File: src/rtl/guess_round_ctrl.sv
// Round controller for the guessing game. It seeds the target, sequences guesses
// against a try limit, declares win/lose, blinks on a win and keeps a score.
module guess_round_ctrl #(
  parameter int MAX_TRIES    = 8,
  parameter int TRY_W        = 4,
  parameter int BLINK_CYCLES = 25000000,
  parameter int SCORE_W      = 8
) (
  input  logic               clk,
  input  logic               reset,
  input  logic               i_enter,
  input  logic               i_over,
  input  logic               i_under,
  input  logic               i_equal,
  output logic               o_inc_actual,
  output logic               o_update_leds,
  output logic [TRY_W-1:0]   o_tries,
  output logic               o_win,
  output logic               o_lose,
  output logic               o_blink,
  output logic [SCORE_W-1:0] o_score,
  output logic               o_fault
);

  localparam int BLINK_W = $clog2(BLINK_CYCLES);

  typedef enum logic [2:0] {
    S_SEED    = 3'd0,
    S_COMPARE = 3'd1,
    S_GUESS   = 3'd2,
    S_WIN     = 3'd3,
    S_LOSE    = 3'd4
  } state_t;

  state_t             state;
  logic               enter_q;
  logic [BLINK_W-1:0] blink_cnt;
  logic               enter_ev;

  // Acting on the release edge makes one press advance exactly one step.
  assign enter_ev = enter_q & ~i_enter;

  // NOTE: sequential state uses non-blocking assignments only, so every branch
  // sees the pre-edge values and later assignments simply override earlier ones.
  always_ff @(posedge clk or posedge reset) begin
    if (reset) begin
      state     <= S_SEED;
      enter_q   <= 1'b0;
      o_tries   <= '0;
      o_score   <= '0;
      o_blink   <= 1'b0;
      o_fault   <= 1'b0;
      blink_cnt <= '0;
    end else begin
      enter_q   <= i_enter;
      o_blink   <= 1'b0;
      blink_cnt <= '0;
      case (state)
        S_SEED: begin
          o_tries <= '0;
          if (enter_ev) state <= S_COMPARE;
        end
        S_COMPARE: begin
          o_tries <= o_tries + TRY_W'(1);
          if (!$onehot({i_over, i_under, i_equal})) o_fault <= 1'b1;
          if (i_equal) begin
            state   <= S_WIN;
            o_score <= o_score + SCORE_W'(1);
            o_blink <= 1'b1;
          end else if (o_tries == TRY_W'(MAX_TRIES - 1)) begin
            state <= S_LOSE;
          end else begin
            state <= S_GUESS;
          end
        end
        S_GUESS: begin
          if (enter_ev) state <= S_COMPARE;
        end
        S_WIN: begin
          if (enter_ev) begin
            state   <= S_SEED;
            o_tries <= '0;
          end else if (blink_cnt == BLINK_W'(BLINK_CYCLES - 1)) begin
            o_blink <= ~o_blink;
          end else begin
            o_blink   <= o_blink;
            blink_cnt <= blink_cnt + BLINK_W'(1);
          end
        end
        S_LOSE: begin
          if (enter_ev) begin
            state   <= S_SEED;
            o_tries <= '0;
          end
        end
        default: state <= S_SEED;
      endcase
    end
  end

  // NOTE: every combinational output gets a default first so no latch is inferred.
  always_comb begin
    o_inc_actual  = 1'b0;
    o_update_leds = 1'b0;
    o_win         = 1'b0;
    o_lose        = 1'b0;
    case (state)
      S_SEED:    o_inc_actual  = 1'b1;
      S_COMPARE: o_update_leds = 1'b1;
      S_WIN:     o_win         = 1'b1;
      S_LOSE:    o_lose        = 1'b1;
      default:   ;
    endcase
  end

endmodule
File: config.mk
export PLATFORM = asap7
export DESIGN_NAME = guess_round_ctrl
export DESIGN_NICKNAME = d
export VERILOG_FILES = /design/src/rtl/guess_round_ctrl.sv
export SDC_FILE = /design/constraint.sdc
export NUM_CORES = 1
export LEC_CHECK = 0
export BUFFER_PORTS_ARGS = -buffer_cell BUFx4_ASAP7_75t_R
export CAP_MARGIN = 20
export CORE_MARGIN = 1.2
export CORE_UTILIZATION = 35
export CORNER = BC
export DETAILED_ROUTE_END_ITERATION = 10
export HOLD_SLACK_MARGIN = 15.0
export SYNTH_ARGS = -nofsm -noshare
export SYNTH_HDL_FRONTEND = slang
export SYNTH_SLANG_ARGS = --single-unit
export TNS_END_PERCENT = 20
File: constraint.sdc
# times in ps, capacitances in fF
create_clock -name clk -period 590 [get_ports clk]
set_input_delay 147.5 -clock clk [delete_from_list [all_inputs] [get_ports clk]]
set_output_delay 147.5 -clock clk [all_outputs]
set_load 2 [all_outputs]
; After elaboration in Yosys (flattened, before gate mapping)
; Index checks and enable logic that the tools add are counted.
[totals]
register_bits = 43
out_inout_bits = 18
[classes]
addsub = 5
n_eq_ne = 10
n_mux = 18
n_bitwise = 4
reduce_logical = 8
[ops]
columns = operator, n
row1 = 25-bit two-way mux, 3
row2 = "25-bit by 1-bit adder with 25-bit output, second input constant", 1
row3 = "25-bit == test, second input constant", 1
row4 = 3-bit two-way mux, 4
row5 = 4-bit case mux with 3 select lines, 1
row6 = 3-bit case mux with 3 select lines, 1
row7 = "8-bit by 1-bit adder with 8-bit output, second input constant", 1
row8 = 2-bit AND reduction, 4
row9 = 1-bit two-way mux, 7
row10 = "3-bit by 2-bit == test with 1-bit output, second input constant", 2
row11 = "4-bit by 1-bit adder with 4-bit output, second input constant", 1
row12 = "4-bit by 3-bit == test with 1-bit output, second input constant", 1
row13 = 4-bit two-way mux, 1
row14 = "2-bit by 1-bit != test with 1-bit output, second input constant", 2
row15 = 2-bit OR reduction, 2
row16 = "3-bit by 1-bit == test with 1-bit output, second input constant", 1
row17 = "3-bit == test, second input constant", 1
row18 = 3-bit logical NOT, 1
row19 = "3-bit != test, second input constant", 1
row20 = 1-bit NOT, 3
row21 = 3-bit nonzero test, 1
row22 = 1-bit by 1-bit adder with 2-bit output, 1
row23 = 2-bit by 1-bit adder with 2-bit output, 1
row24 = "2-bit by 1-bit == test with 1-bit output, second input constant", 1
row25 = 2 further kinds, 2

; Logic depth before layout (Yosys ltp)
; Gate-level depths: netlist (run 1).
[depth]
word_depth = 5
ltp_mapped = 7

; Worst setup path after synthesis (run 1)
; No wires, ideal clock.
[synth_path]
path_type = input to register
from = input i_equal
to = register o_score[7]
arrival_time_ps = 289.3
required_time_ps = 575.3
slack_ps = 286.1
cell_stages = 6
path_cell_list = BUFx2 > NAND2x1 > OR5x1 > OR3x1 > OR3x1 > XNOR2x2
[synth_between]
elab_chain_cells = 1
[synth_lines]
columns = element, line_no
row1 = start: declaration, 14  ; input logic i_equal,
row2 = 2-bit AND reduction (no line), --
row3 = end signal: assignment, 68  ; o_score <= o_score + SCORE_W'(1);
row4 = end: declaration, 21  ; output logic [SCORE_W-1:0] o_score,
; Every way passes these cells.
; A chain may end at the register's enable or synchronous reset.

; Worst setup path in the final report (run 1)
[layout_path]
from = register state[1]
to = output o_update_leds
[layout_between]
elab_chain_cells = 2
[layout_lines]
columns = element, line_no
row1 = start: declaration, 35  ; state_t state;
row2 = start signal: assignment, 47  ; state <= S_SEED;
row3 = start signal: assignment, 61  ; if (enter_ev) state <= S_COMPARE;
row4 = start signal: assignment, 67  ; state <= S_WIN;
row5 = 3-bit by 1-bit == test with 1-bit output, 107  ; case (state)
row6 = 1-bit two-way mux, 107
row7 = end: declaration, 16  ; output logic o_update_leds,
; Every way passes these cells.

==> run_results.csv, run 1 <==
group,metric,value,unit
critical_path,arrival,202,ps
logic_synthesis,synth-seq-cells,43,
critical_path,end_kind,"output pin",
placement,place_area,38.1,um2
clock_network,ctsHtreeMaxLevel,2,
placement,dp_worst_setup_slack,279,ps
critical_path,r2r_cells,5,
critical_path,start_kind,"flop",
min_path,whs_path_depth,1,
min_path,hold_end,"o_blink$_DFFE_PP0P_",
detailed_routing,wl,507,um
timing,fin_crit_sh,59.3,%
clock_network,cts.sinks,43,
detailed_routing,avgViaCountPerCell,5.94,
power,power_density,7340,mW/mm2
power,leakagePower,18.3,nW
timing,fmax,2860,MHz
grt,grt.overflow.total,0,
detailed_routing,ant_nets,0,
clock_network,root_buffer,"BUFx2",
die,die_area,144,um2
detailed_routing,route.detailed.drc,0,
min_path,min_from,"o_blink$_DFFE_PP0P_",
logic_synthesis,avgSynthCellArea,0.155,um2
clock_network,clk_latency,41,ps
critical_path,required,443,ps
grt,grt_pass1_vias,1962,
cells_and_area,fin_nets,282,
die,coreArea,90.3,um2
detailed_routing,wl_per_cell,1.47,um
outcome,outcome,"completed",
die,rows,35,
clock_network,numCtsBuffers,5,
placement,place_congestion,0.514,
flow_run,max-cap-violations,0,
cells_and_area,design_area,38.6,um2
cells_and_area,area_growth,19.6,%
critical_path,reg2reg_from,"blink_cnt[0]$_DFF_PP0_",
logic_synthesis,yosys-top-cells-area,"DFFASRHQNx1 50%, AND3x2 4.4%, OR3x1 4.1%, XNOR2x2 4.0%, XOR2x2 4.0%",
timing,setup_viol,0,
min_path,min-delay-path-class,"reg2reg",
die,start_util,35.7,%
grt,track_usage,4.44,%
placement,portBuffers,23,
detailed_routing,vias,2054,
logic_synthesis,yosys.area.top_type,"DFFASRHQNx1",
detailed_routing,first_pass_iters,2,
placement,hpwl,364,um
grt,grt_pass1_wl,877,um
cells_and_area,diodes,0,
critical_path,rrSetupSlack,353,ps
die,io_pins,24,
clock_network,cts_hold_buffers,0,
timing,final_hold_viol_count,0,
logic_synthesis,ys_seq_area_share,50.5,%
timing,setup_tns,0,ps
timing,period_needed,350,ps
timing,clock_skew,4.30,ps
detailed_routing,dr.first_iter.drc_count,25,
power,finalPower,283,uW
logic_synthesis,syn_inst,208,
die,die_height,12.0,um
clock_network,cts_tree,"done",
timing,rsz0062_at_grt,"false",
cells_and_area,n_fill_cell,488,
cells_and_area,drive_gt1_share,31.9,%
timing,maxSlewViolCount,0,
clock_network,clock_path_buffers,2,
logic_synthesis,synth_top_area_share,50.5,%
logic_synthesis,yosysWarnings,1,
grt,grt_max_degree,44,
timing,slew_headroom,69.9,%
timing,fin_ws,240,ps
clock_network,post-cts-setup-buffer-count,0,
clock_network,cts-resized-gates,0,
clock_network,path_clk_slew,31,ps
critical_path,r2r_end,"blink_cnt[15]$_DFF_PP0_",
power,ir_drop,1820,uV
critical_path,crit_fanout,10,
critical_path,path_class,"reg2out",
logic_synthesis,netlist_area,32.3,um2
die,fp.dieW,12.0,um
timing,tightest_slew,96.4,ps
logic_synthesis,synth.distinct_cells,27,
[sequential cells by signal, summed over array words and instances, names as in the netlist]
signal and flops:
o_score 8, enter_q 1, o_blink 1, o_fault 1
state 3, o_tries 4, blink_cnt 25
[logic make-up (layout without fill, tap and decap cells)]
kind of cell / count (synthesis) / in the layout / synth area share [%]
other: 1 / 43 / 0.136
AOI/OAI and AO/OA: 26 / 26 / 8.63
xor gates and xnor gates: 16 / 16 / 7.95
buffers and inverters: 30 / 56 / 4.97
DFF: 43 / 43 / 50.5
and+or+nand+nor: 92 / 92 / 27.8
[per-layer routing]
| metal | vias up | wire length (um) | global-route usage, % |
|---|---|---|---|
| M1 | 793 | - | - |
| M2 | 1173 | 215 | 10.2 |
| M3 | 74 | 245 | 8.60 |
| M4 | 14 | 32 | 1.76 |
| M5 | 0 | 12 | 1.20 |
| M6 | 0 | 0 | 0 |
| M7 | - | 0 | 0 |
[worst max-delay path by stage]
| stage | startpoint | depth (start not counted) | slack, ps | end |
|---|---|---|---|---|
| CTS | state[1]$_DFFE_PP0P_ | 4 | 240 | o_update_leds |
| global placement | i_equal | 6 | 280 | o_score[7]$_DFFE_PP0P_ |
| detailed placement | i_equal | 6 | 279 | o_score[7]$_DFFE_PP0P_ |
| global route | state[1]$_DFFE_PP0P_ | 4 | 230 | o_update_leds |
| floorplan | i_equal | 6 | 286 | o_score[7]$_DFFE_PP0P_ |
| finish | state[1]$_DFFE_PP0P_ | 4 | 240 | o_update_leds |
[synthesized netlist by cell type]
cell type     n
INVx1        25
AND4x1        1
AOI21x1       1
OR5x2         1
AND2x2        7
OA21x2        5
OAI21x1       8
NOR2x1        3
NAND2x1      11
BUFx2         3
XOR2x2        8
BUFx6f        2
OR3x1        15
AND3x2       14
NAND3x1       1
AND2x4        6
OR4x1         9
OR2x2         8
AO21x1        8
AO32x1        2
DFFASRHQNx1  43
OR5x1         4
AND3x1       12
OAI22x1       1
AOI22x1       1
TIEHIx1       1
XNOR2x2       8
[per-stage QoR]
stage / utilization (%) / hold slack [ps] / std cells
2_1_floorplan: - / 40.7 / 250
3_3_place_gp: 42.2 / 42.7 / 339
3_5_place_dp: 42.2 / 43.0 / 339
4_1_cts: 42.7 / 43.7 / 346
5_1_grt: 42.7 / 46.0 / 346
6_report: 42.7 / 43.2 / 346
[layout make-up]
type / instances / area [um2] / share of cell area (%)
tie cells: 43 / 1.88 / 4.87
inverters: 25 / 1.09 / 2.83
multi-input cells: 134 / 14.3 / 37.1
clock inverters: 2 / 0.160 / 0.415
flip-flops and latches: 43 / 16.3 / 42.2
well taps: 70 / 2.04 / 5.29
clock buffers: 5 / 0.365 / 0.944
repair buffers: 24 / 2.43 / 6.31
[report_power, final]
| part | total [mW] | leakage, nW | internal, mW | switching [mW] |
|---|---|---|---|---|
| Sequential | 0.117 | 4.52 | 0.0969 | 0.0203 |
| Clock | 0.0509 | 0.332 | 0.0137 | 0.0372 |
| Combinational | 0.115 | 13.5 | 0.0637 | 0.0516 |
[critical path, stage by stage (launching register included)]
cell and delay [ps]:
DFFASRHQNx1 70, INVx1 14, OR3x1 25, INVx1 23, BUFx4 28
[cell usage in the layout, fill, tap and decap left out, drive strengths merged]
master,synthesis,layout
AO32,2,2
NAND2,11,11
OR3,15,15
AOI21,1,1
OAI21,8,8
NOR2,3,3
DFFASRHQN,43,43
TIEHI,1,43
OA21,5,5
OR2,8,8
AND2,13,13
BUF,5,29
OR5,5,5
AND3,26,26
XOR2,8,8
AO21,8,8
AOI22,1,1
OR4,9,9
OAI22,1,1
NAND3,1,1
AND4,1,1
XNOR2,8,8
INV,25,27
No activity file was read; power rests on OpenSTA's default activity.
==> run 2: changes to the inputs <==
==> constraint.sdc (replaced) <==
# times in ps, capacitances in fF
create_clock -name clk -period 335 [get_ports clk]
set_input_delay 83.75 -clock clk [delete_from_list [all_inputs] [get_ports clk]]
set_output_delay 83.75 -clock clk [all_outputs]
set_load 2 [all_outputs]
==> run_results.csv, run 2 (synthesized netlist as in run 1, its figures left out) <==
group,metric,value,unit
timing,setup_tns,0,ps
placement,placed_cells,339,
clock_network,cts_hold_buffers,0,
min_path,whs_path_depth,1,
clock_network,cts-resized-gates,0,
critical_path,end_kind,"output pin",
timing,final_hold_viol_count,0,
placement,place_area,38.1,um2
power,leakagePower,18.6,nW
timing,fin_crit_sh,84.8,%
flow_run,max-cap-violations,0,
critical_path,critPathBufInv,3,
clock_network,ctsHtreeMaxLevel,2,
clock_network,clk_latency,40,ps
critical_path,rrSetupSlack,98,ps
detailed_routing,wl_m4,33,um
die,die_height,12.0,um
critical_path,crit_fanout,10,
min_path,hold_end,"o_blink$_DFFE_PP0P_",
cells_and_area,fin_nets,282,
power,ir_drop,3170,uV
die,io_pins,24,
detailed_routing,first_pass_iters,3,
min_path,min_from,"o_blink$_DFFE_PP0P_",
critical_path,required,251,ps
grt,grt_pass1_vias,1899,
placement,hpwl,368,um
grt,grt_pass1_wl,860,um
timing,tightest_slew,102,ps
clock_network,cts.sinks,43,
critical_path,path_class,"reg2out",
placement,dp_worst_setup_slack,87.5,ps
critical_path,cpPeakStageDelay,69,ps
detailed_routing,routed-wl-m3,249,um
timing,period_needed,284,ps
cells_and_area,reg_top3,"blink_cnt (25), o_score (8), o_tries (4)",
critical_path,path_cells,"INVx1 -> OR3x1 -> INVx1 -> BUFx4",
critical_path,cp.depth,4,
critical_path,r2r_cells,5,
critical_path,start_kind,"flop",
cells_and_area,largest_register_ff_count,25,
cells_and_area,drive_gt1_share,32.1,%
timing,clock_skew,3.18,ps
min_path,min-delay-path-class,"reg2reg",
detailed_routing,route.detailed.drc,0,
placement,place_congestion,0.513,
detailed_routing,wl_per_cell,1.49,um
timing,rsz0062_at_grt,"false",
detailed_routing,avgViaCountPerCell,5.83,
critical_path,r2r_end,"blink_cnt[16]$_DFF_PP0_",
grt,track_usage,4.46,%
timing,fmax,3520,MHz
die,start_util,35.7,%
cells_and_area,diodes,0,
timing,fin_ws,50.8,ps
clock_network,cts_tree,"done",
detailed_routing,wl_m2,220,um
critical_path,arrival,200,ps
die,fp.dieW,12.0,um
placement,portBuffers,23,
detailed_routing,wl,516,um
critical_path,cp_slowest_cell,"DFFASRHQNx1",
timing,maxSlewViolCount,0,
outcome,outcome,"completed",
die,die_area,144,um2
cells_and_area,design_area,38.9,um2
cells_and_area,top_register,"blink_cnt",
critical_path,reg2reg_from,"blink_cnt[0]$_DFF_PP0_",
grt,grt.overflow.total,0,
detailed_routing,ant_nets,0,
grt,grt_max_degree,44,
timing,slew_headroom,68.0,%
clock_network,path_clk_slew,27,ps
cells_and_area,mostFrequentLayoutCells,"43 x DFFASRHQNx1, 43 x TIEHIx1, 25 x INVx1, 23 x BUFx4, 15 x OR3x1",
clock_network,clock_path_buffers,2,
timing,setup_viol,0,
clock_network,post-cts-setup-buffer-count,0,
detailed_routing,top_layer_used,"M5",
detailed_routing,vias,2022,
cells_and_area,final_cells,347,
clock_network,numCtsBuffers,5,
die,rows,35,
detailed_routing,dr.first_iter.drc_count,52,
cells_and_area,n_fill_cell,467,
power,power_density,13400,mW/mm2
cells_and_area,area_growth,20.4,%
die,coreArea,90.3,um2
clock_network,root_buffer,"BUFx2",
critical_path,path_common_cell,"INVx1",
critical_path,crit_family,"flip-flops",
-- run 2: area by class of cell --
| class | count | area, um2 | area share [%] |
|---|---|---|---|
| Clock buffer | 8 | 0.787 | 2.03 |
| Inverter | 25 | 1.09 | 2.81 |
| Tap cell | 70 | 2.04 | 5.25 |
| Timing Repair Buffer | 24 | 2.43 | 6.26 |
| Tie cell | 43 | 1.88 | 4.84 |
| Sequential cell | 43 | 16.3 | 41.9 |
| Multi-Input combinational cell | 134 | 14.3 | 36.9 |
-- run 2: routing by layer --
metal	vias up	GRT usage (%)
M4	16	1.92
M2	1153	9.89
M5	0	1.48
M6	0	0
M3	59	8.60
M7	-	0
M1	794	-
-- run 2: power by group --
group | internal [mW] | leakage (nW) | switching, mW | total [mW]
combinational | 0.112 | 13.5 | 0.0911 | 0.203
sequential | 0.171 | 4.52 | 0.0362 | 0.207
clock | 0.0508 | 0.565 | 0.0615 | 0.112
-- run 2: worst max path at each step --
| stage | startpoint | endpoint | slack, ps |
|---|---|---|---|
| finish | state[1]$_DFFE_PP0P_ | o_update_leds | 51 |
| global route | state[1]$_DFFE_PP0P_ | o_update_leds | 40 |
| CTS | state[1]$_DFFE_PP0P_ | o_update_leds | 50 |
| detailed placement | i_equal | o_score[7]$_DFFE_PP0P_ | 87 |
| global placement | i_equal | o_score[7]$_DFFE_PP0P_ | 88 |
| floorplan | i_equal | o_score[7]$_DFFE_PP0P_ | 95 |
-- run 2: per-stage QoR --
step | hold WS [ps] | util (%) | power, mW
2_1_floorplan | 40.7 | - | 0.361
3_3_place_gp | 42.7 | 42.2 | 0.416
3_5_place_dp | 43.0 | 42.2 | 0.417
4_1_cts | 43.6 | 43.0 | 0.528
5_1_grt | 41.5 | 43.0 | 0.545
6_report | 43.1 | 43.0 | 0.522
==> run 3: changes to the inputs <==
==> constraint.sdc (replaced) <==
# times in ps, capacitances in fF
create_clock -name clk -period 280 [get_ports clk]
set_input_delay 70 -clock clk [delete_from_list [all_inputs] [get_ports clk]]
set_output_delay 70 -clock clk [all_outputs]
set_load 2 [all_outputs]
==> run_results.csv, run 3 (synthesized netlist as in run 1, its figures left out) <==
group,metric,value,unit
outcome,outcome,"completed",
cells_and_area,reg_top3,"blink_cnt (25), o_score (8), o_tries (4)",
clock_network,cts-resized-gates,0,
min_path,min-delay-path-class,"in2reg",
critical_path,arrival,196,ps
detailed_routing,ant_nets,0,
detailed_routing,wl,524,um
clock_network,ctsHtreeMaxLevel,2,
critical_path,endpoint,"o_update_leds",
timing,clock_skew,4.01,ps
cells_and_area,largest_register_ff_count,25,
placement,place_congestion,0.513,
cells_and_area,drive_gt1_share,32.4,%
critical_path,end_kind,"output pin",
power,power.share.combinational,41.6,%
power,seqPwrFrac,39.9,%
critical_path,r2r_cells,5,
detailed_routing,wl_per_cell,1.51,um
power,switching_share,38.8,%
power,ir_drop,2880,uV
die,start_util,35.7,%
detailed_routing,avgViaCountPerCell,5.91,
critical_path,r2r_end,"blink_cnt[24]$_DFF_PP0_",
timing,rsz0062_at_grt,"false",
power,power_density,15700,mW/mm2
critical_path,rrSetupSlack,41,ps
timing,fmax,3760,MHz
timing,final_hold_viol_count,0,
flow_run,max-cap-violations,0,
critical_path,start_kind,"flop",
grt,grt.overflow.total,0,
timing,slew_headroom,68.0,%
clock_network,cts.sinks,43,
detailed_routing,vias,2056,
cells_and_area,diodes,0,
clock_network,clk_latency,41,ps
clock_network,clock_path_buffers,2,
clock_network,cts_hold_buffers,0,
clock_network,numCtsBuffers,5,
detailed_routing,first_pass_iters,3,
critical_path,cp-startpoint,"state[2]$_DFFE_PP0P_",
cells_and_area,area_growth,20.1,%
critical_path,path_class,"reg2out",
grt,grt_max_degree,44,
die,rows,35,
cells_and_area,top_register,"blink_cnt",
timing,fin_crit_sh,95.0,%
timing,setup_viol,0,
timing,maxSlewViolCount,0,
clock_network,post-cts-setup-buffer-count,0,
power,p_switching,236,uW
critical_path,required,210,ps
clock_network,root_buffer,"BUFx2",
die,fp.dieW,12.0,um
critical_path,crit_fanout,9,
timing,setup_tns,0,ps
grt,grt_pass1_vias,1916,
timing,period_needed,266,ps
placement,hpwl,372,um
detailed_routing,route.detailed.drc,0,
timing,tightest_slew,102,ps
grt,grt_pass1_wl,882,um
clock_network,cts_tree,"done",
power,p_int,373,uW
cells_and_area,mostFrequentLayoutCells,"43 x DFFASRHQNx1, 43 x TIEHIx1, 25 x INVx1, 23 x BUFx4, 15 x OR3x1",
grt,track_usage,4.51,%
critical_path,reg2reg_from,"blink_cnt[0]$_DFF_PP0_",
die,die_height,12.0,um
die,coreArea,90.3,um2
power,finalPower,609,uW
detailed_routing,dr.first_iter.drc_count,35,
die,io_pins,24,
cells_and_area,fin_nets,283,
die,die_area,144,um2
power,leakagePower,18.5,nW
placement,portBuffers,23,
clock_network,path_clk_slew,31,ps
power,p_clk_share,18.5,%
run 3: per-stage QoR:
step / cell area [um2] / worst slack [ps] / hold WS (ps) / cells / utilization (%)
2_1_floorplan: 34.1 / 53.6 / 40.7 / 250 / -
3_3_place_gp: 38.2 / 47.7 / 42.8 / 340 / 42.3
3_5_place_dp: 38.2 / 46.4 / 43.5 / 340 / 42.3
4_1_cts: 38.8 / 13.8 / 28.3 / 348 / 42.9
5_1_grt: 38.8 / 4.10 / 26.2 / 348 / 42.9
6_report: 38.8 / 14.0 / 29.3 / 348 / 42.9
run 3: area by class of cell:
type / count / area (um2)
inverters: 25 / 1.09
flip-flops and latches: 43 / 16.3
multi-input cells: 134 / 14.3
well taps: 70 / 2.04
tie cells: 43 / 1.88
repair buffers: 25 / 2.52
clock inverters: 3 / 0.233
clock buffers: 5 / 0.365
fillers: 468 / 51.6
run 3: power groups by stage:
stage | combinational (mW) | clock [mW] | sequential, mW
final | 0.253 | 0.113 | 0.243
after global routing | 0.267 | 0.122 | 0.245
after CTS | 0.256 | 0.116 | 0.243
after detailed placement | 0.255 | 0 | 0.248
after global placement | 0.254 | 0 | 0.248
after floorplan | 0.195 | 0 | 0.236
run 3: layer usage:
metal | routed length, um | global-route usage, % | vias up
M4 | 36 | 1.76 | 16
M5 | 15 | 1.48 | 0
M2 | 233 | 10.7 | 1162
M1 | - | - | 796
M3 | 240 | 8.25 | 82
M6 | 0 | 0 | 0
M7 | 0 | 0 | -
run 3: how the worst min path moves through the flow:
stage               cells after the start                   to                 from  slack (ps)
finish                                  1    enter_q$_DFF_PP0_              i_enter          29
detailed placement                      1  o_blink$_DFFE_PP0P_  o_blink$_DFFE_PP0P_          43
global placement                        1  o_blink$_DFFE_PP0P_  o_blink$_DFFE_PP0P_          43
floorplan                               1  o_blink$_DFFE_PP0P_  o_blink$_DFFE_PP0P_          41
CTS                                     1    enter_q$_DFF_PP0_              i_enter          28
global route                            1    enter_q$_DFF_PP0_              i_enter          26
run 3: critical path, cell delays in order (launching register included):
cell and delay [ps]:
DFFASRHQNx1 61, INVx1 16, OR3x1 25, INVx1 23, BUFx4 28
